<file path="src/rtl/sipo_deframer_if.sv">
// Handshake/bus bundle for sipo_deframer. The overrun_clr/overrun pair exists only when
// SIPO_OVERRUN_EN is defined.
interface sipo_deframer_if #(
    parameter int unsigned WIDTH = 8
);
    logic             serial_in;
    logic             shift_en;
    logic             start;
    logic             data_ready;
    logic [WIDTH-1:0] data_out;
    logic             data_valid;
    logic             busy;
`ifdef SIPO_OVERRUN_EN
    logic             overrun_clr;
    logic             overrun;
`endif

    // master: the deframer itself; slave: the stream source and word consumer.
    modport master (
        input  serial_in,
        input  shift_en,
        input  start,
        input  data_ready,
`ifdef SIPO_OVERRUN_EN
        input  overrun_clr,
        output overrun,
`endif
        output data_out,
        output data_valid,
        output busy
    );

    modport slave (
        output serial_in,
        output shift_en,
        output start,
        output data_ready,
`ifdef SIPO_OVERRUN_EN
        output overrun_clr,
        input  overrun,
`endif
        input  data_out,
        input  data_valid,
        input  busy
    );
endinterface

</file>
<file path="src/rtl/sipo_deframer.sv">
// MSB-first serial-to-parallel deframer with a one-word valid/ready holding register.
// Optional sticky overrun flag is enabled by defining SIPO_OVERRUN_EN.
module sipo_deframer #(
    parameter int unsigned WIDTH = 8
) (
    input  logic               clk,
    input  logic               rst,
    sipo_deframer_if.master    bus
);
    localparam int unsigned    CW      = $clog2(WIDTH);
    localparam logic [CW-1:0]  LAST    = CW'(WIDTH - 1);
    localparam logic [0:0]     ST_IDLE  = 1'b0;
    localparam logic [0:0]     ST_SHIFT = 1'b1;

    logic [0:0]       r_state;
    logic [CW-1:0]    r_cnt;
    // Only WIDTH-1 bits are kept; the final bit goes straight into the word.
    logic [WIDTH-2:0] r_shift;
    logic [WIDTH-1:0] r_data;
    logic             r_valid;

    logic             w_sample;
    logic             w_last;
    logic             w_load;
    logic [WIDTH-1:0] w_word;

    assign w_sample = (r_state == ST_SHIFT) && bus.shift_en && !bus.start;
    assign w_last   = w_sample && (r_cnt == LAST);
    assign w_word   = {r_shift, bus.serial_in};
    assign w_load   = w_last && (!r_valid || bus.data_ready);

    always_ff @(posedge clk or posedge rst) begin
        if (rst) begin
            r_state <= ST_IDLE;
            r_cnt   <= '0;
            r_shift <= '0;
        end else if (bus.start) begin
            r_state <= ST_SHIFT;
            r_cnt   <= '0;
            r_shift <= '0;
        end else if (w_last) begin
            r_state <= ST_IDLE;
            r_cnt   <= '0;
            r_shift <= '0;
        end else if (w_sample) begin
            r_cnt   <= r_cnt + CW'(1);
            r_shift <= w_word[WIDTH-2:0];
        end
    end

    always_ff @(posedge clk or posedge rst) begin
        if (rst) begin
            r_data  <= '0;
            r_valid <= 1'b0;
        end else if (w_load) begin
            r_data  <= w_word;
            r_valid <= 1'b1;
        end else if (r_valid && bus.data_ready) begin
            r_valid <= 1'b0;
        end
    end

`ifdef SIPO_OVERRUN_EN
    logic w_drop;
    logic r_overrun;

    assign w_drop = w_last && r_valid && !bus.data_ready;

    // A drop in the same cycle as a clear keeps the flag set.
    always_ff @(posedge clk or posedge rst) begin
        if (rst) begin
            r_overrun <= 1'b0;
        end else if (w_drop) begin
            r_overrun <= 1'b1;
        end else if (bus.overrun_clr) begin
            r_overrun <= 1'b0;
        end
    end

    assign bus.overrun = r_overrun;
`endif

    assign bus.data_out   = r_data;
    assign bus.data_valid = r_valid;
    assign bus.busy       = r_state;
endmodule

</file>
<file path="src/flat_wrapper.sv">
// flat-port wrapper written by rule: the top's interface ports become plain ports
module sipo_deframer_flat 
#(
    parameter int unsigned WIDTH = 8
)
  (clk, rst, bus_serial_in, bus_shift_en, bus_start, bus_data_ready, bus_data_out, bus_data_valid, bus_busy);
  sipo_deframer_if #(.WIDTH(WIDTH)) bus_i ();
  input  logic clk;
  input  logic rst;
  input wire logic [$bits(bus_i.serial_in)-1:0] bus_serial_in;
  input wire logic [$bits(bus_i.shift_en)-1:0] bus_shift_en;
  input wire logic [$bits(bus_i.start)-1:0] bus_start;
  input wire logic [$bits(bus_i.data_ready)-1:0] bus_data_ready;
  output wire logic [$bits(bus_i.data_out)-1:0] bus_data_out;
  output wire logic [$bits(bus_i.data_valid)-1:0] bus_data_valid;
  output wire logic [$bits(bus_i.busy)-1:0] bus_busy;
  assign bus_i.serial_in = bus_serial_in;
  assign bus_i.shift_en = bus_shift_en;
  assign bus_i.start = bus_start;
  assign bus_i.data_ready = bus_data_ready;
  assign bus_data_out = bus_i.data_out;
  assign bus_data_valid = bus_i.data_valid;
  assign bus_busy = bus_i.busy;
  sipo_deframer #(.WIDTH(WIDTH)) u_core (.clk(clk), .rst(rst), .bus(bus_i));
endmodule
</file>
<file path="config.mk">
export PLATFORM = asap7
export DESIGN_NAME = sipo_deframer_flat
export DESIGN_NICKNAME = d
export VERILOG_FILES = /design/src/rtl/sipo_deframer_if.sv /design/src/rtl/sipo_deframer.sv /design/src/flat_wrapper.sv
export SDC_FILE = /design/constraint.sdc
export NUM_CORES = 1
export LEC_CHECK = 0
export ABC_CLOCK_PERIOD_IN_PS = 520
export BUFFER_PORTS_ARGS = -buffer_cell BUFx2_ASAP7_75t_R
export CORE_ASPECT_RATIO = 0.75
export CORE_UTILIZATION = 35
export CORNER = TC
export CTS_CLUSTER_DIAMETER = 25
export CTS_CLUSTER_SIZE = 20
export DETAILED_ROUTE_END_ITERATION = 10
export GPL_TIMING_DRIVEN = 0
export PLACE_DENSITY = 0.62
export SLEW_MARGIN = 25
export SYNTH_ARGS = -nofsm -noshare
export SYNTH_HDL_FRONTEND = slang
export SYNTH_SLANG_ARGS = --single-unit
</file>
<file path="constraint.sdc">
# times in ps, capacitances in fF
create_clock -name clk -period 520 [get_ports clk]
set_input_delay 156 -clock clk [delete_from_list [all_inputs] [get_ports clk]]
set_output_delay 156 -clock clk [all_outputs]
set_load 1 [all_outputs]
</file>
# Yosys cells after proc, flatten, opt, wreduce, memory -nomap -nowiden

Cells that the tools add are included.

Register bits: 20
Latch bits: 0
Memory bits (writable): 0
ROM bits: 0
Input port bits: 6
Output and inout port bits: 10
Memories: 0

Add/subtract/negate cells: 1
Multiply operators: 0
Divide/modulo/power cells: 0
Magnitude comparators: 0
Equality and inequality tests: 1
Shift-type cells: 0
Muxes and demuxes: 10
Bitwise operators: 0
Reductions and logical operators: 11

Operators by type and width:

| operator                                    | number |
|---|---|
| two-way mux 7 bit                           | 3 |
| two-way mux 3 bit                           | 3 |
| logical AND 1 bit                           | 5 |
| two-way mux 1 bit                           | 4 |
| nonzero test 2 bit                          | 2 |
| adder 3 x 1 -> 3 bit, second input constant | 1 |
| equality test 3 bit, second input constant  | 1 |
| nonzero test 3 bit                          | 1 |
| logical NOT 1 bit                           | 2 |
| logical OR 1 bit                            | 1 |

# Longest topological paths before layout

Gate-level depths: netlist of the first run.

Depth in word-level cells: 5
Mapped depth: 5
Mapped depth without buffers: 4

# Worst setup path before layout of the first run

No wires, ideal clock.

Path kind: input -> register
Start: in bus_shift_en
End: reg u_core.r_data[1] (netlist: u_core.bus.data_out[1])
Setup time: 28.5 ps
Arrival: 279.6 ps
Required time: 491.5 ps
Path slack: 211.8 ps
Stages: 5
Path through: INVx1 OR4x1 BUFx3 OA21x2 AOI21x1

Longest elaborated chain between the ends: 4

RTL lines:

| what                           | line                | source |
|---|---|---|
| start: declaration             | flat_wrapper.sv:11  | `input wire logic [$bits(bus_i.shift_en)-1:0] bus_shift_en;` |
| logical AND 1 bit (2 in a row) | sipo_deframer.sv:27 | `assign w_sample = (r_state == ST_SHIFT) && bus.shift_en && !bus.start;` |
| logical AND 1 bit              | sipo_deframer.sv:28 | `assign w_last = w_sample && (r_cnt == LAST);` |
| logical AND 1 bit              | sipo_deframer.sv:30 | `assign w_load = w_last && (!r_valid \|\| bus.data_ready);` |
| end signal: assignment         | sipo_deframer.sv:56 | `r_data <= w_word;` |
| end: declaration               | sipo_deframer.sv:19 | `logic [WIDTH-1:0] r_data;` |

Every way passes these cells.
A chain may end at the register's enable or synchronous reset.

# Worst setup path in the final report of the first run

Start: reg u_core.r_state (netlist: u_core.bus.busy)
End: out bus_busy

RTL lines:

| what                     | line                | source |
|---|---|---|
| start: declaration       | sipo_deframer.sv:15 | `logic [0:0] r_state;` |
| start signal: assignment | sipo_deframer.sv:34 | `r_state <= ST_IDLE;` |
| start signal: assignment | sipo_deframer.sv:38 | `r_state <= ST_SHIFT;` |
| start signal: assignment | sipo_deframer.sv:42 | `r_state <= ST_IDLE;` |
| end: declaration         | flat_wrapper.sv:16  | `output wire logic [$bits(bus_i.busy)-1:0] bus_busy;` |

No word-level cell between the ends.

==> metrics.txt, run 1 <==
Multi-input gate area 4.33 um2; ys async rst share 1.00; Hold Vio Cnt, Final 0; post-layout min period between 300 and 400 ps; pre-CTS setup slack between 150 and 200 ps; Antenna Nets Post-Route 0; Final Slew Violations 0; Worst Path Max Fanout 6; vias after detailed routing roughly 840; Synth Area per Inst ~0.16 um2; XOR/XNOR Fraction of Synth Area 0.0125; simple-gate share of the synthesized area 0.0851; Worst-path clk slew 33 ps; routed length on M2 77 um; PortBufs 15; CTS tree done; post-synthesis compound-gate area fraction 0.240; Pleak approximately 11 nW; largest net degree at the start of global routing 21; top sig layer M5; ANT cells 0; total CTS buffers 3; area leader, netlist DFFASRHQNx1; non-filler cells, final 154; post-DR wirelength/cell 1.26 um; Final nets 123; area of the mapped netlist roughly 13 um2; fraction of layout cells with a size suffix above 1 0.284; largest family of logic cells by synthesized area compound AO/OA/AOI/OAI gates; Clk Latency, worst-skew pair approximately 45 ps; worst endpoint required time 364 ps; Layout area overhead 26.7%; root buffer cell BUFx2; most numerous cell in the Yosys netlist DFFASRHQNx1; vias in the first global route just over 800; fill count between 150 and 200; Setup-failing EPs final 0; Final period util 0.644; unrepaired setup endpoints after global routing no; warning count from the yosys run 1; GP Congestion about 0.5; switch share 0.280; Ports 16; synth cell count leaders DFFASRHQNx1, INVx1, OA21x2; Vias per Instance approximately 5.4; PnR worst setup slack roughly 180 ps; synth top area cells DFFASRHQNx1, OAI22x1, OA21x2, AOI21x1, INVx1; drc violations 0; Internal Power between 0.04 and 0.05 mW; Starting Density 0.359; DP HPWL 147 um; total negative slack 0 ps; # Post-CTS Setup Buffers 0; top_reg_cell synth DFFASRHQNx1; Synth cell types 17; Seq. cell area 7.58 um2; run status finished clean; Iter 0 DRT Violations 16; synthesis-stage register bit count 20; WL M4 ~19 um; Seq/Total Area, Yosys 0.590; # rows 19; DR WL M3 88 um; power share of the clock group 0.388; worst min-delay path category flop to flop; pwr dens roughly 4000 nW/um2; DR pass1 iterations 3; Gates resized, CTS repair 0; area share of the largest cell type after synthesis 0.590; clk sinks 20; first-pass GRT wire length between 300 and 400 um; sequential power share 0.510; CORE AREA ~36 um2; hold_ws 59.3 ps; Max Fclk between 2 and 3 GHz; placed cells 150; CP Launch Type flop; adder-cell area share of the yosys netlist 0; Die Area 65.2 um2; cell count after synthesis roughly 80; cts hold-fix bufs 0; worst slew pin tran roughly 160 ps; Gate power share 0.102; Post-Route WL about 190 um; WS Path Type flop to primary output; CTS H-Tree Depth 1; crit path capture type primary output; max cap viols 0; GRT Overall Usage 0.0433; Die Width around 9 um; grt ovf 0; worst vdd ir roughly 0.0010 V; Worst slew margin 0.492; Clock Skews 3.52 ps; Clock Path Buffers 2; Die Span Y between 7 and 8 um; crit path DAT roughly 180 ps; Psw between 0.015 and 0.02 mW
## through the flow
stage                     power (mW)  area [um2]  utilization
after floorplan               0.0396        13.7            -
after global placement        0.0413        15.9        0.444
after detailed placement      0.0414        15.9        0.444
after CTS                     0.0665        16.3        0.455
after global routing          0.0682        16.3        0.455
final                         0.0657        16.3        0.455
## critical path, cell delays in order, from the launching register on
cell and delay [ps]:
DFFASRHQNx1 84, INVx1 25, BUFx2 24
## path summary, 6_finish.rpt
path	from	to	slack [ps]	cells past startpoint
worst max-delay path	u_core.bus.busy	bus_busy	185	2
worst min-delay path	u_core.r_shift[6]	u_core.r_shift[6]	59	1
worst max register to register	u_core.r_cnt[0]	u_core.bus.data_out[0]	259	4
worst min register to register	u_core.r_shift[6]	u_core.r_shift[6]	59	1
max in group asynchronous	rst	u_core.r_cnt[1]	345	2
min in group asynchronous	rst	u_core.bus.data_valid	144	2
## registers in the layout, summed over array words and instances (netlist names)
signal,count
u_core.bus.data_out,8
u_core.r_cnt,3
u_core.r_shift,7
u_core.bus.busy,1
u_core.bus.data_valid,1
## final cells by class
type,count,area share
buffer,3,0.0143
clock buffer,4,0.0242
inverter,15,0.0403
multi-input combinational,39,0.266
sequential,20,0.466
tap,38,0.0681
tie,20,0.0538
timing repair buffer,15,0.0672
## metal layers
layer  vias to the layer above  global-route usage
M7                           -                   0
M6                           0                   0
M5                           0              0.0230
M4                          12              0.0103
M3                          43              0.0801
M2                         466               0.101
M1                         314                   -
## power by group through the flow
stage | sequential [mW] | combinational, mW | clock, mW
global placement | 0.0346 | 0.00668 | 0
finish | 0.0335 | 0.00671 | 0.0255
detailed placement | 0.0346 | 0.00676 | 0
CTS | 0.0335 | 0.00677 | 0.0263
global route | 0.0335 | 0.00723 | 0.0274
floorplan | 0.0345 | 0.00508 | 0
## layout by cell type, fill, tap and decap left out
cell / instances
AND2x2: 1
AND3x1: 2
AO21x1: 1
AOI21x1: 7
BUFx2: 20
BUFx3: 1
BUFx8: 1
DFFASRHQNx1: 20
INVx1: 15
NAND2x1: 1
NOR2x1: 2
OA21x2: 9
OAI21x1: 2
OAI22x1: 7
OR3x1: 3
OR4x1: 3
TIEHIx1: 20
XOR2x2: 1
## kinds of logic after synthesis
| group | Yosys count |
|---|---|
| compound gates | 26 |
| flops | 20 |
| buf+inv | 18 |
| simple gates | 12 |
| xor+xnor | 1 |
| other cells | 1 |
Note: power is estimated with default switching activity, not from simulation.
==> run 2, diff against run 1 <==
--- a/config.mk
+++ b/config.mk
@@ -5,7 +5,7 @@
 export SDC_FILE = /design/constraint.sdc
 export NUM_CORES = 1
 export LEC_CHECK = 0
-export ABC_CLOCK_PERIOD_IN_PS = 520
+export ABC_CLOCK_PERIOD_IN_PS = 280
 export BUFFER_PORTS_ARGS = -buffer_cell BUFx2_ASAP7_75t_R
 export CORE_ASPECT_RATIO = 0.75
 export CORE_UTILIZATION = 35
@@ -14,7 +14,7 @@
 export CTS_CLUSTER_SIZE = 20
 export DETAILED_ROUTE_END_ITERATION = 10
 export GPL_TIMING_DRIVEN = 0
-export PLACE_DENSITY = 0.62
+export PLACE_DENSITY = 0.64
 export SLEW_MARGIN = 25
 export SYNTH_ARGS = -nofsm -noshare
 export SYNTH_HDL_FRONTEND = slang
==> constraint.sdc (replaced) <==
# times in ps, capacitances in fF
create_clock -name clk -period 280 [get_ports clk]
set_input_delay 84 -clock clk [delete_from_list [all_inputs] [get_ports clk]]
set_output_delay 84 -clock clk [all_outputs]
set_load 1 [all_outputs]
==> run 2 against run 1 <==
Net effect: clock skew is 0.27 ps higher; via count shrank 5.0%; total power up 86%.
==> metrics.txt, run 2 (synthesis results as in run 1) <==
run status finished clean (unchanged); crit path capture type primary output (unchanged); Worst Path Max Fanout 6 (unchanged); Die Width 9.00 um (unchanged); Starting Density 0.359 (unchanged); Slowest cell on crit path DFFASRHQNx1 (unchanged); Vias per Instance 5.15 (was 5.42); Final Slew Violations 0 (unchanged); Clock Skews 3.79 ps (was 3.52 ps); fraction of layout cells with a size suffix above 1 0.284 (unchanged); most frequent cells in the layout BUFx2, DFFASRHQNx1, TIEHIx1 (unchanged); Clk Latency, worst-skew pair 45 ps (about the same); # rows 19 (unchanged); drc violations 0 (unchanged); DR pass1 iterations 2 (was 3); Bufs and invs on worst path 2 (unchanged); Final nets 123 (unchanged); cts hold-fix bufs 0 (unchanged); WS Path Type flop to primary output (unchanged); first-pass GRT wire length 330 um (was 353 um); Multi-input gate area 4.33 um2 (unchanged); Gates resized, CTS repair 0 (unchanged); worst min-delay path category input pin to flop (was flop to flop); fill count 187 (was 189); worst vdd ir 0.00237 V (was 0.00104 V); Antenna Nets Post-Route 0 (unchanged); CP delay by family, top flip-flops (unchanged); CTS H-Tree Depth 1 (unchanged); worst slew pin tran 170 ps (was 163 ps); Post-Route WL 197 um (was 194 um); CORE AREA 35.7 um2 (unchanged); # Post-CTS Setup Buffers 0 (unchanged); GP Congestion 0.461 (was 0.501); Die Span Y 7.25 um (unchanged); crit path DAT 181 ps (was 179 ps); number of flip-flops under the largest register name 8 (unchanged); Setup-failing EPs final 0 (unchanged); largest net degree at the start of global routing 21 (unchanged); Ports 16 (unchanged); hold_ws 44.6 ps (was 59.3 ps); Die Area 65.2 um2 (unchanged); Pleak 11.5 nW (unchanged); total negative slack 0 ps (unchanged); Seq. cell area 7.58 um2 (unchanged); PortBufs 15 (unchanged); Max Fclk about 3.8 GHz; Layout area overhead 26.7% (unchanged); fin area 16.3 um2 (unchanged); Clock Path Buffers 2 (unchanged); post-DR wirelength/cell 1.28 um (was 1.26 um); pwr dens 7510 nW/um2 (was 4040 nW/um2); grt ovf 0 (unchanged); clk sinks 20 (unchanged); unrepaired setup endpoints after global routing no (unchanged); CP Launch Type flop (unchanged); critical-path cell list INVx1 -> BUFx2 (unchanged); vias in the first global route 774 (was 828); Iter 0 DRT Violations 14 (was 16); CTS tree done (unchanged); max cap viols 0 (unchanged); vias after detailed routing 793 (was 835); total CTS buffers 3 (unchanged); Worst path max stage delay 85 ps (was 84 ps); worst endpoint required time 196 ps (was 364 ps); GRT Overall Usage 0.0405 (was 0.0433); Worst slew margin 0.470 (was 0.492); Final period util 0.947; root buffer cell BUFx2 (unchanged); post-layout min period about 270 ps; Placement Cell Area 15.9 um2 (unchanged); ANT cells 0 (unchanged); Hold Vio Cnt, Final 0 (unchanged); DP HPWL 149 um (was 147 um); Worst-path clk slew 32 ps (was 33 ps)
==> run 2: cell counts in the layout (fill, tap and decap cells not counted) <==
Identical to the previous run, type by type.
==> run 2: per-stage QoR <==
step / instances / power [mW] / util / setup slack [ps]
CTS: 154 / 0.123 / 0.455 / 15.1
global placement: 150 / 0.0767 / 0.444 / 17.3
global route: 154 / 0.126 / 0.455 / 8.96
detailed placement: 150 / 0.0768 / 0.444 / 17.6
floorplan: 97 / 0.0736 / - / 37.9
finish: 154 / 0.122 / 0.455 / 14.9
==> run 2: cell type report <==
class / count / share of cell area
inverters: 15 / 0.0403
multi-input cells: 39 / 0.266
flip-flops and latches: 20 / 0.466
tie cells: 20 / 0.0538
clock buffers: 4 / 0.0242
plain buffers: 3 / 0.0143
repair buffers: 15 / 0.0672
well taps: 38 / 0.0681
==> run 2: per-layer routing <==
metal	vias up	routed length [um]	GRT usage	share of wire
M1	314	-	-	-
M2	437	78	0.0863	0.40
M3	31	95	0.0796	0.48
M4	11	14	0.0129	0.071
M5	0	9	0.0216	0.046
M6	0	0	0	0
M7	-	0	0	0
==> run 2: path summary, 6_finish.rpt <==
kind | startpoint | endpoint | slack [ps] | cells past startpoint
min in group asynchronous | rst | u_core.bus.data_out[3] | 73 | 2
max in group asynchronous | rst | u_core.r_shift[6] | 174 | 2
min | bus_data_ready | u_core.bus.data_valid | 45 | 2
max reg2reg | u_core.r_cnt[0] | u_core.bus.data_out[0] | 25 | 4
min reg2reg | u_core.r_shift[6] | u_core.bus.data_out[7] | 59 | 1
max | u_core.bus.busy | bus_busy | 15 | 2
==> run 2: power breakdown <==
part / internal, mW / switching (mW) / total [mW]
sequential: 0.0605 / 0.00177 / 0.0622
combinational: 0.00436 / 0.00811 / 0.0125
clock: 0.0230 / 0.0245 / 0.0476
total: 0.0878 / 0.0344 / 0.122
==> run 2: worst reg2reg max path: cells and delay by family, from the launching register on <==
family / cells / stage delay, ps
simple gates: 3 / 127
flops: 1 / 77
compound gates: 1 / 38
==> run 3, diff against run 2 <==
--- a/config.mk
+++ b/config.mk
@@ -7,14 +7,17 @@
 export LEC_CHECK = 0
 export ABC_CLOCK_PERIOD_IN_PS = 280
 export BUFFER_PORTS_ARGS = -buffer_cell BUFx2_ASAP7_75t_R
+export CELL_PAD_IN_SITES_DETAIL_PLACEMENT = 0
+export CELL_PAD_IN_SITES_GLOBAL_PLACEMENT = 2
 export CORE_ASPECT_RATIO = 0.75
-export CORE_UTILIZATION = 35
+export CORE_UTILIZATION = 34
 export CORNER = TC
 export CTS_CLUSTER_DIAMETER = 25
 export CTS_CLUSTER_SIZE = 20
 export DETAILED_ROUTE_END_ITERATION = 10
 export GPL_TIMING_DRIVEN = 0
-export PLACE_DENSITY = 0.64
+export PLACE_DENSITY = 0.82
+export SKIP_CTS_REPAIR_TIMING = 1
 export SLEW_MARGIN = 25
 export SYNTH_ARGS = -nofsm -noshare
 export SYNTH_HDL_FRONTEND = slang
==> constraint.sdc (replaced) <==
# times in ps, capacitances in fF
create_clock -name clk -period 280 [get_ports clk]
set_input_delay 84 -clock clk [delete_from_list [all_inputs] [get_ports clk]]
set_output_delay 84 -clock clk [all_outputs]
set_load 10 [all_outputs]
==> run 3 against run 2 <==
Net effect: combinational power up 16%; critical path depth unchanged; global-route usage up 0.36 points; core utilization up 0.14 points; clock skew up 0.78 ps; clock power up 0.8%; total power up 2.1%; via count up 3.4%; die area up 2.2%; sequential share of layout area down 0.50 points; setup slack worse by 5.8 ps; first-iteration DRC count down 43%; critical path type unchanged; critical endpoint unchanged; highest routed layer unchanged.
==> metrics.txt, run 3 (synthesis results as in run 1) <==
run status finished clean (unchanged); unrepaired setup endpoints after global routing no (unchanged); crit path capture type primary output (unchanged); fraction of layout cells with a size suffix above 1 0.297 (was 0.284); Setup-failing EPs final 0 (unchanged); critical-path cell list INVx1 -> BUFx2 (unchanged); most frequent cells in the layout BUFx2, DFFASRHQNx1, TIEHIx1 (unchanged); Slowest cell on crit path DFFASRHQNx1 (unchanged); Final period util 0.968 (was 0.947); worst vdd ir 0.00221 V (was 0.00237 V); max cap viols 0 (unchanged); GP Congestion 0.457 (was 0.461); Worst slew margin 0.477 (was 0.470); switch share 0.296 (was 0.282); Clock Path Buffers 2 (unchanged); Final Slew Violations 0 (unchanged); Die Area 66.6 um2 (was 65.2 um2); DR WL M3 88 um (was 95 um); Die Width 9.10 um (was 9.00 um); Max Fclk 3.69 GHz (was 3.77 GHz); ANT cells 0 (unchanged); root buffer cell BUFx2 (unchanged); post-layout min period 271 ps (was 265 ps); Layout area overhead 28.0% (was 26.7%); Iter 0 DRT Violations 8 (was 14); vias after detailed routing 820 (was 793); largest net degree at the start of global routing 21 (unchanged); Post-Route WL 205 um (was 197 um); Starting Density 0.357 (was 0.359); Worst path max stage delay 76 ps (was 85 ps); Clock Skews 4.57 ps (was 3.79 ps); pwr dens 7590 nW/um2 (was 7510 nW/um2); worst endpoint required time 196 ps (about the same); # rows 19 (unchanged); Worst Path Max Fanout 4 (was 6); routed length on M2 91 um (was 78 um); WS Path Type flop to primary output (unchanged); placed cells 150 (unchanged); grt ovf 0 (unchanged); Reg2Reg Depth 4 (unchanged); Die Span Y 7.32 um (was 7.25 um); total CTS buffers 3 (unchanged); CP Launch Type flop (unchanged); Vias per Instance 5.26 (was 5.15); Antenna Nets Post-Route 0 (unchanged); Psw 0.0370 mW (was 0.0344 mW); PortBufs 15 (unchanged); number of flip-flops under the largest register name 8 (unchanged); clk sinks 20 (unchanged); Final nets 125 (was 123); DR pass1 iterations 2 (unchanged); post-DR wirelength/cell 1.31 um (was 1.28 um); Gate power share 0.116 (was 0.102); worst min-delay path category input pin to flop (unchanged); Worst-path clk slew 32 ps (about the same); total power 0.125 mW (was 0.122 mW); fill count 206 (was 187); sequential power share 0.499 (was 0.509); Ports 16 (unchanged); worst hold stages 2 (unchanged); drc violations 0 (unchanged); Multi-input gate area 4.33 um2 (unchanged); CORE AREA 36.0 um2 (was 35.7 um2); total negative slack 0 ps (unchanged); non-filler cells, final 156 (was 154); Seq. cell area 7.58 um2 (unchanged); Hold Vio Cnt, Final 0 (unchanged); CTS H-Tree Depth 1 (unchanged); WL M4 16 um (was 14 um); CTS tree done (unchanged); DP HPWL 155 um (was 149 um); crit path DAT 187 ps (was 181 ps); Pleak 11.9 nW (was 11.5 nW); first-pass GRT wire length 359 um (was 330 um); vias in the first global route 803 (was 774); Internal Power 0.0879 mW (was 0.0878 mW); top sig layer M5 (unchanged); GRT Overall Usage 0.0441 (was 0.0405); power share of the clock group 0.385 (was 0.389); Clk Latency, worst-skew pair 46 ps (was 45 ps); worst slew pin tran 167 ps (was 170 ps)
run 3: critical path, delay by kind of cell, from the launching register on:
| family | cells | cell delay [ps] |
|---|---|---|
| flops | 1 | 76 |
| buf+inv | 2 | 65 |
run 3: per-layer routing:
| metal | GRT usage | vias up |
|---|---|---|
| M7 | 0 | - |
| M6 | 0 | 0 |
| M5 | 0.0211 | 0 |
| M4 | 0.0160 | 8 |
| M3 | 0.0787 | 28 |
| M2 | 0.103 | 466 |
| M1 | - | 318 |
run 3: through the flow:
stage               instance area (um2)  worst slack, ps   util  hold slack [ps]
floorplan                          13.7             37.9      -             58.3
CTS                                16.3            -2.72  0.452             43.3
global placement                   15.9             15.5  0.441             60.6
detailed placement                 15.9             15.5  0.441             60.8
global route                       16.4             2.73  0.457             42.0
finish                             16.4             9.10  0.457             45.3
run 3: layout make-up:
class	instances	share of cell area
well taps	38	0.0674
repair buffers	17	0.0771
flip-flops and latches	20	0.461
multi-input cells	39	0.263
inverters	15	0.0399
plain buffers	3	0.0142
tie cells	20	0.0532
clock buffers	4	0.0239
run 3: power groups by stage:
| stage | combinational [mW] | clock, mW | sequential (mW) |
|---|---|---|---|
| after floorplan | 0.0114 | 0 | 0.0641 |
| after global placement | 0.0144 | 0 | 0.0644 |
| after detailed placement | 0.0146 | 0 | 0.0644 |
| after CTS | 0.0146 | 0.0494 | 0.0623 |
| after global routing | 0.0155 | 0.0513 | 0.0624 |
| final | 0.0145 | 0.0480 | 0.0623 |
run 3: final timing paths:
path,from,to,slack (ps)
worst max-delay path,u_core.bus.busy,bus_busy,9
worst min-delay path,bus_data_ready,u_core.bus.data_valid,45
worst max register to register,u_core.r_cnt[0],u_core.bus.data_out[0],24
worst min register to register,u_core.r_shift[6],u_core.bus.data_out[7],58
max in group asynchronous,rst,u_core.bus.busy,175
min in group asynchronous,rst,u_core.bus.data_out[1],73
